`config.mk`:
```
export PLATFORM = asap7
export DESIGN_NAME = rtc_bus_cycle
export DESIGN_NICKNAME = d
export VERILOG_FILES = /design/src/rtl/rtc_bus_pkg.sv /design/src/rtl/rtc_phase_timer.sv /design/src/rtl/rtc_bus_cycle.sv
export SDC_FILE = /design/constraint.sdc
export NUM_CORES = 1
export LEC_CHECK = 0
export BUFFER_PORTS_ARGS = -buffer_cell BUFx2_ASAP7_75t_R
export CAP_MARGIN = 15
export CORE_UTILIZATION = 25
export CORNER = BC
export DETAILED_ROUTE_END_ITERATION = 7
export GPL_TIMING_DRIVEN = 1
export PLACE_DENSITY = 0.51
export SLEW_MARGIN = 20
export SYNTH_ARGS = -nofsm -noshare
export SYNTH_HDL_FRONTEND = slang
export SYNTH_SLANG_ARGS = --single-unit
```
`constraint.sdc`:
```
# times in ps, capacitances in fF
create_clock -name clk -period 470 [get_ports clk]
set_input_delay 141 -clock clk [delete_from_list [all_inputs] [get_ports clk]]
set_output_delay 141 -clock clk [all_outputs]
set_load 10 [all_outputs]
```
`src/rtl/rtc_bus_pkg.sv`:
```
// Shared types and timing constants for the RTC multiplexed bus-cycle engine.
package rtc_bus_pkg;

  typedef enum logic [3:0] {
    IDLE, A_SETUP, A_STRB, A_HOLD, GAP, D_SETUP, D_STRB, D_HOLD, DONE
  } bus_state_t;

  localparam int unsigned DEF_T_SETUP  = 2;
  localparam int unsigned DEF_T_STROBE = 10;
  localparam int unsigned DEF_T_HOLD   = 2;
  localparam int unsigned DEF_T_GAP    = 4;

  // Cycle (counted from the accept edge) on which done is asserted.
  function automatic int unsigned cycle_len(input int unsigned s, input int unsigned st,
                                            input int unsigned h, input int unsigned g);
    return 2 * (s + st + h) + g + 1;
  endfunction

  localparam int unsigned DEF_CYCLE_LEN =
    cycle_len(DEF_T_SETUP, DEF_T_STROBE, DEF_T_HOLD, DEF_T_GAP);

  function automatic int unsigned max4(input int unsigned a, input int unsigned b,
                                       input int unsigned c, input int unsigned d);
    int unsigned m;
    m = a;
    if (b > m) m = b;
    if (c > m) m = c;
    if (d > m) m = d;
    return m;
  endfunction

endpackage

```
`src/rtl/rtc_phase_timer.sv`:
```
// Loadable down-counter timing each bus phase; holds at zero once expired.
module rtc_phase_timer #(
  parameter int unsigned WIDTH = 4
) (
  input  logic             clk,
  input  logic             reset,
  input  logic             load,
  input  logic [WIDTH-1:0] load_value,
  output logic             expired
);

  logic [WIDTH-1:0] count;

  always_ff @(posedge clk) begin
    if (reset)
      count <= '0;
    else if (load)
      count <= load_value;
    else if (count != '0)
      count <= count - 1'b1;
  end

  assign expired = (count == '0);

endmodule

```
`src/rtl/rtc_bus_cycle.sv`:
```
// RTC multiplexed address/data bus-cycle engine with registered strobes.
// Optional RTC_BUS_RDATA_SYNC_EN adds a 2-flop synchronizer on ad_in.
module rtc_bus_cycle
  import rtc_bus_pkg::*;
#(
  parameter int unsigned T_SETUP  = DEF_T_SETUP,
  parameter int unsigned T_STROBE = DEF_T_STROBE,
  parameter int unsigned T_HOLD   = DEF_T_HOLD,
  parameter int unsigned T_GAP    = DEF_T_GAP
) (
  input  logic       clk,
  input  logic       reset,
  input  logic       req,
  input  logic       we,
  input  logic [7:0] addr,
  input  logic [7:0] wdata,
  output logic       busy,
  output logic       done,
  output logic [7:0] rdata,
  output logic       cs_n,
  output logic       rd_n,
  output logic       wr_n,
  output logic       a_d_n,
  output logic [7:0] ad_out,
  output logic       ad_oe,
  input  logic [7:0] ad_in
);

  localparam int unsigned CW = $clog2(max4(T_SETUP, T_STROBE, T_HOLD, T_GAP)) + 1;
  localparam logic [CW-1:0] LD_SETUP  = CW'(T_SETUP - 1);
  localparam logic [CW-1:0] LD_STROBE = CW'(T_STROBE - 1);
  localparam logic [CW-1:0] LD_HOLD   = CW'(T_HOLD - 1);
  localparam logic [CW-1:0] LD_GAP    = CW'(T_GAP - 1);

  bus_state_t    state, next_state;
  logic          load, expired;
  logic [CW-1:0] load_value;
  logic          we_l, we_d;
  logic [7:0]    addr_l, addr_d, wdata_l, wdata_d;
  logic [7:0]    sample;

  rtc_phase_timer #(.WIDTH(CW)) u_timer (
    .clk        (clk),
    .reset      (reset),
    .load       (load),
    .load_value (load_value),
    .expired    (expired)
  );

`ifdef RTC_BUS_RDATA_SYNC_EN
  logic [7:0] sync1, sync2;

  if (T_STROBE < 3) begin : g_strobe_too_short
    $error("T_STROBE must be at least 3 when the rdata synchronizer is enabled");
  end

  always_ff @(posedge clk) begin
    if (reset) begin
      sync1 <= '0;
      sync2 <= '0;
    end else begin
      sync1 <= ad_in;
      sync2 <= sync1;
    end
  end
  assign sample = sync2;
`else
  assign sample = ad_in;
`endif

  always_comb begin
    next_state = state;
    load       = 1'b0;
    load_value = '0;
    unique case (state)
      IDLE:    if (req)     begin next_state = A_SETUP; load = 1'b1; load_value = LD_SETUP;  end
      A_SETUP: if (expired) begin next_state = A_STRB;  load = 1'b1; load_value = LD_STROBE; end
      A_STRB:  if (expired) begin next_state = A_HOLD;  load = 1'b1; load_value = LD_HOLD;   end
      A_HOLD:  if (expired) begin next_state = GAP;     load = 1'b1; load_value = LD_GAP;    end
      GAP:     if (expired) begin next_state = D_SETUP; load = 1'b1; load_value = LD_SETUP;  end
      D_SETUP: if (expired) begin next_state = D_STRB;  load = 1'b1; load_value = LD_STROBE; end
      D_STRB:  if (expired) begin next_state = D_HOLD;  load = 1'b1; load_value = LD_HOLD;   end
      D_HOLD:  if (expired) next_state = DONE;
      DONE:    next_state = IDLE;
      default: next_state = IDLE;
    endcase
  end

  // Outputs decode the upcoming state, so the accept edge must see the fresh request fields.
  always_comb begin
    we_d    = we_l;
    addr_d  = addr_l;
    wdata_d = wdata_l;
    if (state == IDLE && req) begin
      we_d    = we;
      addr_d  = addr;
      wdata_d = wdata;
    end
  end

  always_ff @(posedge clk) begin
    if (reset) begin
      state   <= IDLE;
      we_l    <= 1'b0;
      addr_l  <= '0;
      wdata_l <= '0;
      rdata   <= '0;
      busy    <= 1'b0;
      done    <= 1'b0;
      cs_n    <= 1'b1;
      rd_n    <= 1'b1;
      wr_n    <= 1'b1;
      a_d_n   <= 1'b1;
      ad_oe   <= 1'b0;
      ad_out  <= '0;
    end else begin
      state   <= next_state;
      we_l    <= we_d;
      addr_l  <= addr_d;
      wdata_l <= wdata_d;
      if (state == D_STRB && expired && !we_l)
        rdata <= sample;

      busy   <= 1'b1;
      done   <= 1'b0;
      cs_n   <= 1'b0;
      rd_n   <= 1'b1;
      wr_n   <= 1'b1;
      a_d_n  <= 1'b1;
      ad_oe  <= 1'b0;
      ad_out <= '0;
      unique case (next_state)
        IDLE: begin
          busy <= 1'b0;
          cs_n <= 1'b1;
        end
        A_SETUP, A_HOLD: begin
          a_d_n  <= 1'b0;
          ad_oe  <= 1'b1;
          ad_out <= addr_d;
        end
        A_STRB: begin
          a_d_n  <= 1'b0;
          ad_oe  <= 1'b1;
          ad_out <= addr_d;
          wr_n   <= 1'b0;
        end
        GAP: ;
        D_SETUP, D_HOLD: begin
          if (we_d) begin
            ad_oe  <= 1'b1;
            ad_out <= wdata_d;
          end
        end
        D_STRB: begin
          if (we_d) begin
            ad_oe  <= 1'b1;
            ad_out <= wdata_d;
            wr_n   <= 1'b0;
          end else begin
            rd_n   <= 1'b0;
          end
        end
        DONE: begin
          done <= 1'b1;
          cs_n <= 1'b1;
        end
        default: begin
          busy <= 1'b0;
          cs_n <= 1'b1;
        end
      endcase
    end
  end

endmodule

```
# Word level (Yosys, flattened, before mapping)
# Index checks and enable logic that the tools add are counted.
[word_totals]
inputBits = 28
wordCells = 79
output_inout_bits = 23
ff_bits = 49
[classes]
n_eq_ne = 15
muxes = 32
n_addsub = 1
n_reduce_logical = 16
bitwise = 1
[op_table]
columns = ["cell", "n"]
rows = [
  ["2-to-1 mux 4 bit", 9],
  ["equality test 4 x 3 -> 1 bit, second input constant", 8],
  ["one-hot mux 4 bit (8 select lines)", 1],
  ["2-to-1 mux 8 bit", 3],
  ["equality test 4 x 2 -> 1 bit, second input constant", 4],
  ["one-hot mux 4 bit (4 select lines)", 1],
  ["one-hot mux 8 bit (2 select lines)", 1],
  ["2-to-1 mux 1 bit", 11],
  ["2-to-1 mux 5 bit", 2],
  ["OR reduction 3 bit", 3],
  ["equality test 4 x 1 -> 1 bit, second input constant", 2],
  ["OR reduction 8 bit", 1],
  ["OR reduction 7 bit", 1],
  ["one-hot mux 1 bit (2 select lines)", 3],
  ["OR reduction 6 bit", 1],
  ["zero test 5 bit", 1],
  ["nonzero test 5 bit", 1],
  ["subtractor 5 x 1 -> 5 bit, second input constant", 1],
  ["equality test 4 bit, second input constant", 1],
  ["zero test 4 bit", 1],
  ["OR reduction 2 bit", 2],
  ["logical AND 1 bit", 3],
  ["2-to-1 mux 2 bit", 1],
  ["nonzero test 2 bit", 1],
  ["2 further kinds", 2],
]

# Longest topological paths before layout
# Gate-level depths: netlist of the first run.
[depth]
word_depth = 6
mapped_depth = 6
mapped_depth_nobuf = 4

# By module
# From an unflattened synthesis of the first run, not the netlist that was laid out.
[hier_totals]
hier_cells = 236
hier_area_um2 = 30.691
[by_module_without_submodules]
columns = ["mod", "area_each_um2", "cells_each", "seq_area_each_um2", "instances"]
rows = [
  ["rtc_bus_cycle", 26.346, 202, 12.539, 1],
  ["rtc_phase_timer", 4.345, 34, 1.458, 1],
]

# Least setup slack after synthesis of the first run
# OpenSTA, ideal clock, no wires.
[synth_timing]
path_kind = "in2reg"
start = "input req"
end = "register ad_oe"
setup_time_ps = 15.3
n_path_buf = 1
path_slack_ps = 199.5
cell_stages = 5
required_time_ps = 454.7
t_arrival_ps = 255.3
cell_sequence = "AND5x2 > BUFx6f > NAND2x1 > AOI211x1 > OA211x2"
[synth_via]
elab_chain_len = 5
elab_cells_between_ends = 14
cone_classes = "eq/ne: 6; mux: 5; reduce/logical: 3"
[synth_rtl]
columns = ["item", "line_no", "rtl"]
rows = [
  ["start, declared", "rtc_bus_cycle.sv:13", "input logic req,"],
  ["2-to-1 mux 4 bit", "rtc_bus_cycle.sv:76", "IDLE: if (req) begin next_state = A_SETUP; load = 1'b1; load_value = LD_SETUP; end"],
  ["one-hot mux 4 bit (8 select lines)", "rtc_bus_cycle.sv:75", "unique case (state)"],
  ["equality test 4 x 3 -> 1 bit (tied with other cells)", "rtc_bus_cycle.sv:132", "unique case (next_state)"],
  ["OR reduction 3 bit (no line)", "--", ""],
  ["one-hot mux 1 bit (2 select lines) (*)", "rtc_bus_cycle.sv:132", ""],
  ["end signal, assigned", "rtc_bus_cycle.sv:130", "ad_oe <= 1'b0;"],
  ["end signal, assigned", "rtc_bus_cycle.sv:139", "ad_oe <= 1'b1;"],
  ["end signal, assigned", "rtc_bus_cycle.sv:144", "ad_oe <= 1'b1;"],
  ["end, declared", "rtc_bus_cycle.sv:25", "output logic ad_oe,"],
]
# Every way passes the cells marked *; elsewhere a longest branch is shown, timed or not.
# A chain may end at the register's enable or synchronous reset.

# Final worst setup path of the first run
[layout_timing]
start = "register done"
end = "output done"
[layout_rtl]
columns = ["item", "line_no", "rtl"]
rows = [
  ["start, declared", "rtc_bus_cycle.sv:18", "output logic done,"],
  ["start signal, assigned", "rtc_bus_cycle.sv:109", "done <= 1'b0;"],
  ["start signal, assigned", "rtc_bus_cycle.sv:125", "done <= 1'b0;"],
  ["start signal, assigned", "rtc_bus_cycle.sv:165", "done <= 1'b1;"],
]
# No word-level cell between the ends.

==> results of run 1 <==
## through the flow
stage	instance area (um2)	power (mW)
final	36.5	0.609
after global routing	36.5	0.630
after CTS	36.5	0.613
after detailed placement	35.5	0.517
after global placement	35.5	0.518
after floorplan	31.1	0.498
## worst paths after layout
| check | cells past startpoint | end | start |
|---|---|---|---|
| worst max-delay path | 2 | done | done |
| worst min-delay path | 2 | u_timer.count[4] | u_timer.count[4] |
| worst max register to register | 4 | ad_oe | state[1] |
| worst min register to register | 2 | u_timer.count[4] | u_timer.count[4] |
## placed cells by master, fill, tap and decap left out, types with 6 or more instances in the layout
cell,Yosys,routed
AND2x2,6,6
AO32x1,8,8
BUFx2,6,50
DFFHQNx1,48,48
INVx1,55,55
NAND2x1,13,13
OA211x2,29,29
OR2x2,17,17
## metal layers
layer	vias up	global-route usage, %	share of wire, %
M3	81	7.78	47
M1	863	-	-
M4	34	1.18	5.2
M7	-	0	0
M2	1039	9.24	42
M6	0	0	0
M5	0	1.86	5.0
## logic make-up (layout without fill, tap and decap cells)
group,count (synthesis),count (layout)
AOI/OAI and AO/OA,57,57
buffers and inverters,71,115
DFF,48,48
and+or+nand+nor,61,61
## layout make-up
type	instances	area [um2]
Fill cell	557	83.0
Sequential cell	48	14.0
Multi-Input combinational cell	118	13.0
Timing Repair Buffer	50	3.65
Inverter	57	2.57
Tap cell	80	2.33
Clock buffer	7	0.860
Clock inverter	1	0.117
## flip-flops by register name (all words and copies together), names as in the netlist
register and count:
a_d_n 1, ad_oe 1, ad_out 8, addr_l 8, busy 1, cs_n 1, done 1, rd_n 1
rdata 8, state 3, u_timer.count 5, wdata_l 8, we_l 1, wr_n 1
## power by group through the flow
stage / Combinational [mW] / Clock, mW / Sequential (mW)
CTS: 0.266 / 0.102 / 0.246
floorplan: 0.258 / 0 / 0.240
global placement: 0.265 / 0 / 0.253
detailed placement: 0.265 / 0 / 0.252
global route: 0.276 / 0.106 / 0.248
finish: 0.264 / 0.0994 / 0.245
## worst register-to-register path, stage delays in order, from the launching register on
cell and delay, ps:
DFFHQNx1 72, AND5x2 61, OR3x1 25, AOI211x1 37, OA211x2 38
==> metrics.md, run 1 <==
| Metric | Value |
|---|---|
| Die W | `13.1 um` |
| Number of global-route vias before repair | `between 1.5k and 2k` |
| Clk pwr share | `about 16%` |
| ANT cells | `0` |
| Wire length on M4 | `around 30 um` |
| Kind of critical path | `flop to output pin` |
| Syn nets | `265` |
| IR drop worst, VDD | `between 4000 and 5000 uV` |
| Finished Core Util | `just over 30%` |
| Largest stage delay, worst path | `between 60 and 70 ps` |
| Crit start category | `flop` |
| Adder-Cell Fraction of Synth Area | `0%` |
| Netlist cell types | `30` |
| NetSw | `between 0.2 and 0.25 mW` |
| Cell types occupying the most area after synthesis | `DFFHQNx1 45%, OA211x2 11%, INVx1 7.7%` |
| DP Worst Slack | `147 ps` |
| Sequential fraction of the synthesis area | `45.0%` |
| Crit-path slowest cell | `DFFHQNx1` |
| CTS tree | `done` |
| Global Route Usage Sum | `4.10%` |
| First drt pass iteration count | `3` |
| Outcome | `complete, no violations` |
| Setup TNS Final | `0 ps` |
| Worst-path clk slew | `roughly 22 ps` |
| Flop pwr share | `around two fifths` |
| Std cell rows | `40` |
| Fmax | `~3300 MHz` |
| Sinks on Clock Net | `48` |
| Initial Utilization | `about 26%` |
| DIE HEIGHT | `~13 um` |
| Clock Latency Late Sink | `roughly 44 ps` |
| Hold_ws | `42.9 ps` |
| Mean Syn Cell Area | `0.131 um2` |
| Power per standard cell area | `between 15000 and 20000 nW/um2` |
| Synth Instances | `about 240` |
| YS warnings | `1` |
| Critical Path End Type | `output pin` |
| Prevailing post-synth register cell | `DFFHQNx1` |
| Post-synthesis xor/xnor area fraction | `0%` |
| Largest net degree at the start of global routing | `36` |
| Layout Nets | `308` |
| Synth Register Bits | `between 40 and 50` |
| Post-synth top area share | `45.0%` |
| Post-DP HPWL | `416 um` |
| M3 routed WL | `274 um` |
| Drc violations | `0` |
| DRT M2 WL | `about 250 um` |
| Total of max-cap violations | `0` |
| Slew @ Worst Pin | `162 ps` |
| First-pass GRT wire length | `approximately 920 um` |
| Core area | `between 100 and 150 um2` |
| Comb pwr share | `between 40% and 50%` |
| Syn Std Cell Area | `slightly above 30 um2` |
| Period minus WS final | `between 300 and 400 ps` |
| Routability Congestion | `0.503` |
| Post-synthesis compound-gate area fraction | `a little over a fifth` |
| CP bufs+invs | `2` |
| Clock buffer depth | `2` |
| Internal Power | `around 0.38 mW` |
| Placed cell count | `353` |
| Crit path max fanout | `10` |
| Most frequent cell after synthesis | `INVx1` |
| Port-buffer cells | `50` |
| Clock Skews | `between 3 and 4 ps` |
| Simple-gate share of the synthesized area | `between 20 and 25%` |
| Synth top cells by count | `55 x INVx1, 48 x DFFHQNx1, 29 x OA211x2, 17 x OR2x2, 13 x NAND2x1` |
| Max transition margin | `49.5%` |
| Final hold viol count | `0` |
| Final ANT Viol Nets | `0` |
| Worst hold-check path type | `flop to flop` |
| Worst path cell trace | `INVx5 > BUFx2` |
| H-tree depth | `2` |
| Area grow syn2layout | `17.5%` |
| I/O pins | `51` |
| Count of final setup violators | `0` |
| Leakage | `roughly 22 nW` |
| Critical path data arrival time | `approximately 160 ps` |
| DIE AREA | `173 um2` |
| Hold Buf Count CTS | `0` |
| Congestion Overflow GR | `0` |
| Share of layout cells above drive strength 1 | `43.8%` |
| Largest family of logic cells by synthesized area | `compound AO/OA/AOI/OAI gates` |
| Worst path required time | `between 300 and 400 ps` |
| Period utilization | `between 60 and 70%` |
| Flop2flop setup slack | `around 240 ps` |
| Synth area leader | `DFFHQNx1` |
| Fin. max-slew vios | `0` |
| Post-route setup slack | `about 170 ps` |
| Via/cell ratio | `approximately 5.6` |
| RSZ-0062 raised after global routing | `no` |
| Post-CTS setup repair buffer count | `0` |
| Post-Route WL | `581 um` |
| WL/cell | `between 1.5 and 2 um` |
| Total number of vias | `about 2.0k` |
| Post-route non-filler standard cell count | `between 300 and 400` |
| Switch share | `a little under two fifths` |
| Initial DRC count | `49` |
| Top delay family on crit path | `flip-flops` |
| Post-cts sizing count | `0` |
| Root buf cell | `BUFx4` |
| Asr flop ratio synth | `0%` |
| Num CTS Buffers | `5` |
(Power assumes the default switching activity.)
==> run 2, diff against run 1 <==
Settings changed: PLACE_DENSITY 0.51 to 0.53.
Clock period 470 ps to 260 ps, I/O delays scaled along.
==> run 2 against run 1 <==
Register-to-register slack worse by 190 ps. Sequential power up 78%. Critical path depth is the same. Worst setup slack worse by 150 ps.
==> metrics.md, run 2 (synthesized netlist as in run 1, its figures left out) <==
| Metric | Value |
|---|---|
| Count of final setup violators | `0 (unchanged)` |
| Sinks on Clock Net | `48 (unchanged)` |
| ANT cells | `0 (unchanged)` |
| Worst path required time | `182 ps (-147 ps)` |
| Critical Path End Type | `output pin` |
| Worst-path clk slew | `21 ps (about the same)` |
| Largest net degree at the start of global routing | `18 (-50%)` |
| Fin. max-slew vios | `0 (unchanged)` |
| Commonest non-fill, non-tap cell in the layout | `INVx1` |
| Period minus WS final | `between 200 and 250 ps` |
| Max transition margin | `75.4% (+26 points)` |
| Largest stage delay, worst path | `69 ps (+2 ps)` |
| IR drop worst, VDD | `8840 uV (+77%)` |
| Hold_ws | `43.4 ps (+0.568 ps)` |
| Initial DRC count | `35 (-29%)` |
| Num CTS Buffers | `5 (unchanged)` |
| Final hold viol count | `0 (unchanged)` |
| Clock Skews | `2.69 ps (-0.438 ps)` |
| Drc violations | `0 (unchanged)` |
| NetSw | `0.418 mW (+83%)` |
| Layout Nets | `316 (+2.6%)` |
| Setup TNS Final | `0 ps (unchanged)` |
| First drt pass iteration count | `4 (+1)` |
| Number of global-route vias before repair | `2012 (+2.5%)` |
| Share of layout cells above drive strength 1 | `45.3% (+1.6 points)` |
| CP bufs+invs | `2 (unchanged)` |
| Internal Power | `0.732 mW (+93%)` |
| Crit path max fanout | `10 (unchanged)` |
| M3 routed WL | `264 um (-3.6%)` |
| Leakage | `22.7 nW (+3.9%)` |
| Post-Route WL | `608 um (+4.6%)` |
| Clk pwr share | `17.6% (+1.3 points)` |
| Crit start category | `flop` |
| Congestion Overflow GR | `0 (unchanged)` |
| Worst setup path end | `done` |
| Multi-input logic area | `13.0 um2 (unchanged)` |
| Flop2flop setup slack | `49 ps (-186 ps)` |
| Kind of critical path | `flop to output pin` |
| Area grow syn2layout | `20.5%` |
| CTS tree | `done` |
| Outcome | `complete, no violations` |
| Std cell rows | `40 (unchanged)` |
| Final ANT Viol Nets | `0 (unchanged)` |
| Post-DP HPWL | `447 um (+7.4%)` |
| Worst hold-check path type | `flop to flop` |
| R2R Path Start | `done` |
| Via/cell ratio | `5.75 (+2.9%)` |
| Power per standard cell area | `30700 nW/um2 (+84%)` |
| Root buf cell | `BUFx4` |
| Port-buffer cells | `50 (unchanged)` |
| First-pass GRT wire length | `982 um (+7.0%)` |
| DRT M2 WL | `265 um (+7.7%)` |
| Post-cts sizing count | `0 (unchanged)` |
| Comb pwr share | `44.5% (+1.1 points)` |
| Total number of vias | `2122 (+5.2%)` |
| Initial Utilization | `26.0% (unchanged)` |
| Finished Core Util | `31.3% (+0.77 points)` |
| Hold Buf Count CTS | `0 (unchanged)` |
| Global Route Usage Sum | `4.36% (+0.27 points)` |
| Critical Path Start | `done` |
| Die W | `13.1 um (unchanged)` |
| DIE HEIGHT | `13.1 um (unchanged)` |
| Total Power | `1.15 mW (+89%)` |
| Clock Latency Late Sink | `43 ps (about the same)` |
| Core area | `120 um2 (unchanged)` |
| Register Area | `14.0 um2 (unchanged)` |
| Crit. path cell count | `2 (unchanged)` |
| Crit-path slowest cell | `DFFHQNx1` |
| Worst path cell trace | `INVx5 > BUFx2` |
| H-tree depth | `2 (unchanged)` |
| Slew @ Worst Pin | `78.7 ps (-83.1 ps)` |
| Post-CTS setup repair buffer count | `0 (unchanged)` |
| Reg2Reg Depth | `4 (unchanged)` |
| Clock buffer depth | `2 (unchanged)` |
| DIE AREA | `173 um2 (unchanged)` |
| Routability Congestion | `0.522 (+4.0%)` |
| Most frequent cells in the layout | `55 x INVx1, 51 x BUFx2, 48 x DFFHQNx1` |
| Flop pwr share | `37.9% (-2.4 points)` |
| Total of max-cap violations | `0 (unchanged)` |
| Period utilization | `approximately 90%` |
| R2R Path End | `ad_oe` |
| WL/cell | `1.65 um (+2.4%)` |
| I/O pins | `51 (unchanged)` |
| Critical path data arrival time | `160 ps (about the same)` |
| Fmax | `between 4000 and 5000 MHz` |
| RSZ-0062 raised after global routing | `no` |
| Wire length on M4 | `50 um (+67%)` |
| Switch share | `36.4% (-1.2 points)` |
| Fillcell total | `563 (+1.1%)` |
| Top delay family on crit path | `flip-flops` |
run 2: cell types whose count changed in the layout (fill, tap and decap cells not counted), sizes merged:
cell / previous run / this run
BUF: 57 / 66
INV: 58 / 57
run 2: cell type report:
type	count	share of cell area [%]
flip-flops and latches	48	37.4
multi-input cells	118	34.7
repair buffers	58	11.8
clock buffers	8	3.04
inverters	57	6.86
well taps	80	6.23
run 2: how the worst min path moves through the flow:
stage / start / slack, ps / cells after the start / endpoint
final: u_timer.count[4] / 43 / 2 / u_timer.count[4]
after global routing: reset / 43 / 2 / u_timer.count[1]
after floorplan: u_timer.count[4] / 41 / 2 / u_timer.count[4]
after detailed placement: u_timer.count[4] / 43 / 2 / u_timer.count[4]
after global placement: u_timer.count[4] / 43 / 2 / u_timer.count[4]
after CTS: u_timer.count[4] / 43 / 2 / u_timer.count[4]
run 2: worst min-delay path, stage by stage, from the launching register on:
cell	delay, ps
DFFHQNx1	40
OR4x1	12
INVx1	5
run 2: through the flow:
stage / setup slack (ps) / cells / instance area, um2
finish: 22.1 / 369 / 37.4
global route: 17.8 / 369 / 37.4
CTS: 21.9 / 369 / 37.4
detailed placement: 24.0 / 361 / 36.3
global placement: 26.3 / 361 / 36.3
floorplan: 52.5 / 237 / 31.1
run 2: per-layer routing:
layer | GRT usage, % | part of all wire, % | vias to the layer above
M5 | 1.68 | 4.6 | 0
M4 | 1.76 | 8.2 | 31
M1 | - | - | 879
M6 | 0 | 0 | 0
M7 | 0 | 0 | -
M3 | 7.88 | 43 | 107
M2 | 10.1 | 44 | 1105
run 2: power groups by stage:
stage                     clock network [mW]  logic, mW  registers (mW)
after floorplan                            0      0.466           0.435
after global placement                     0      0.512           0.448
after detailed placement                   0      0.513           0.448
after CTS                              0.205      0.514           0.436
after global routing                   0.212      0.535           0.440
final                                  0.203      0.512           0.436
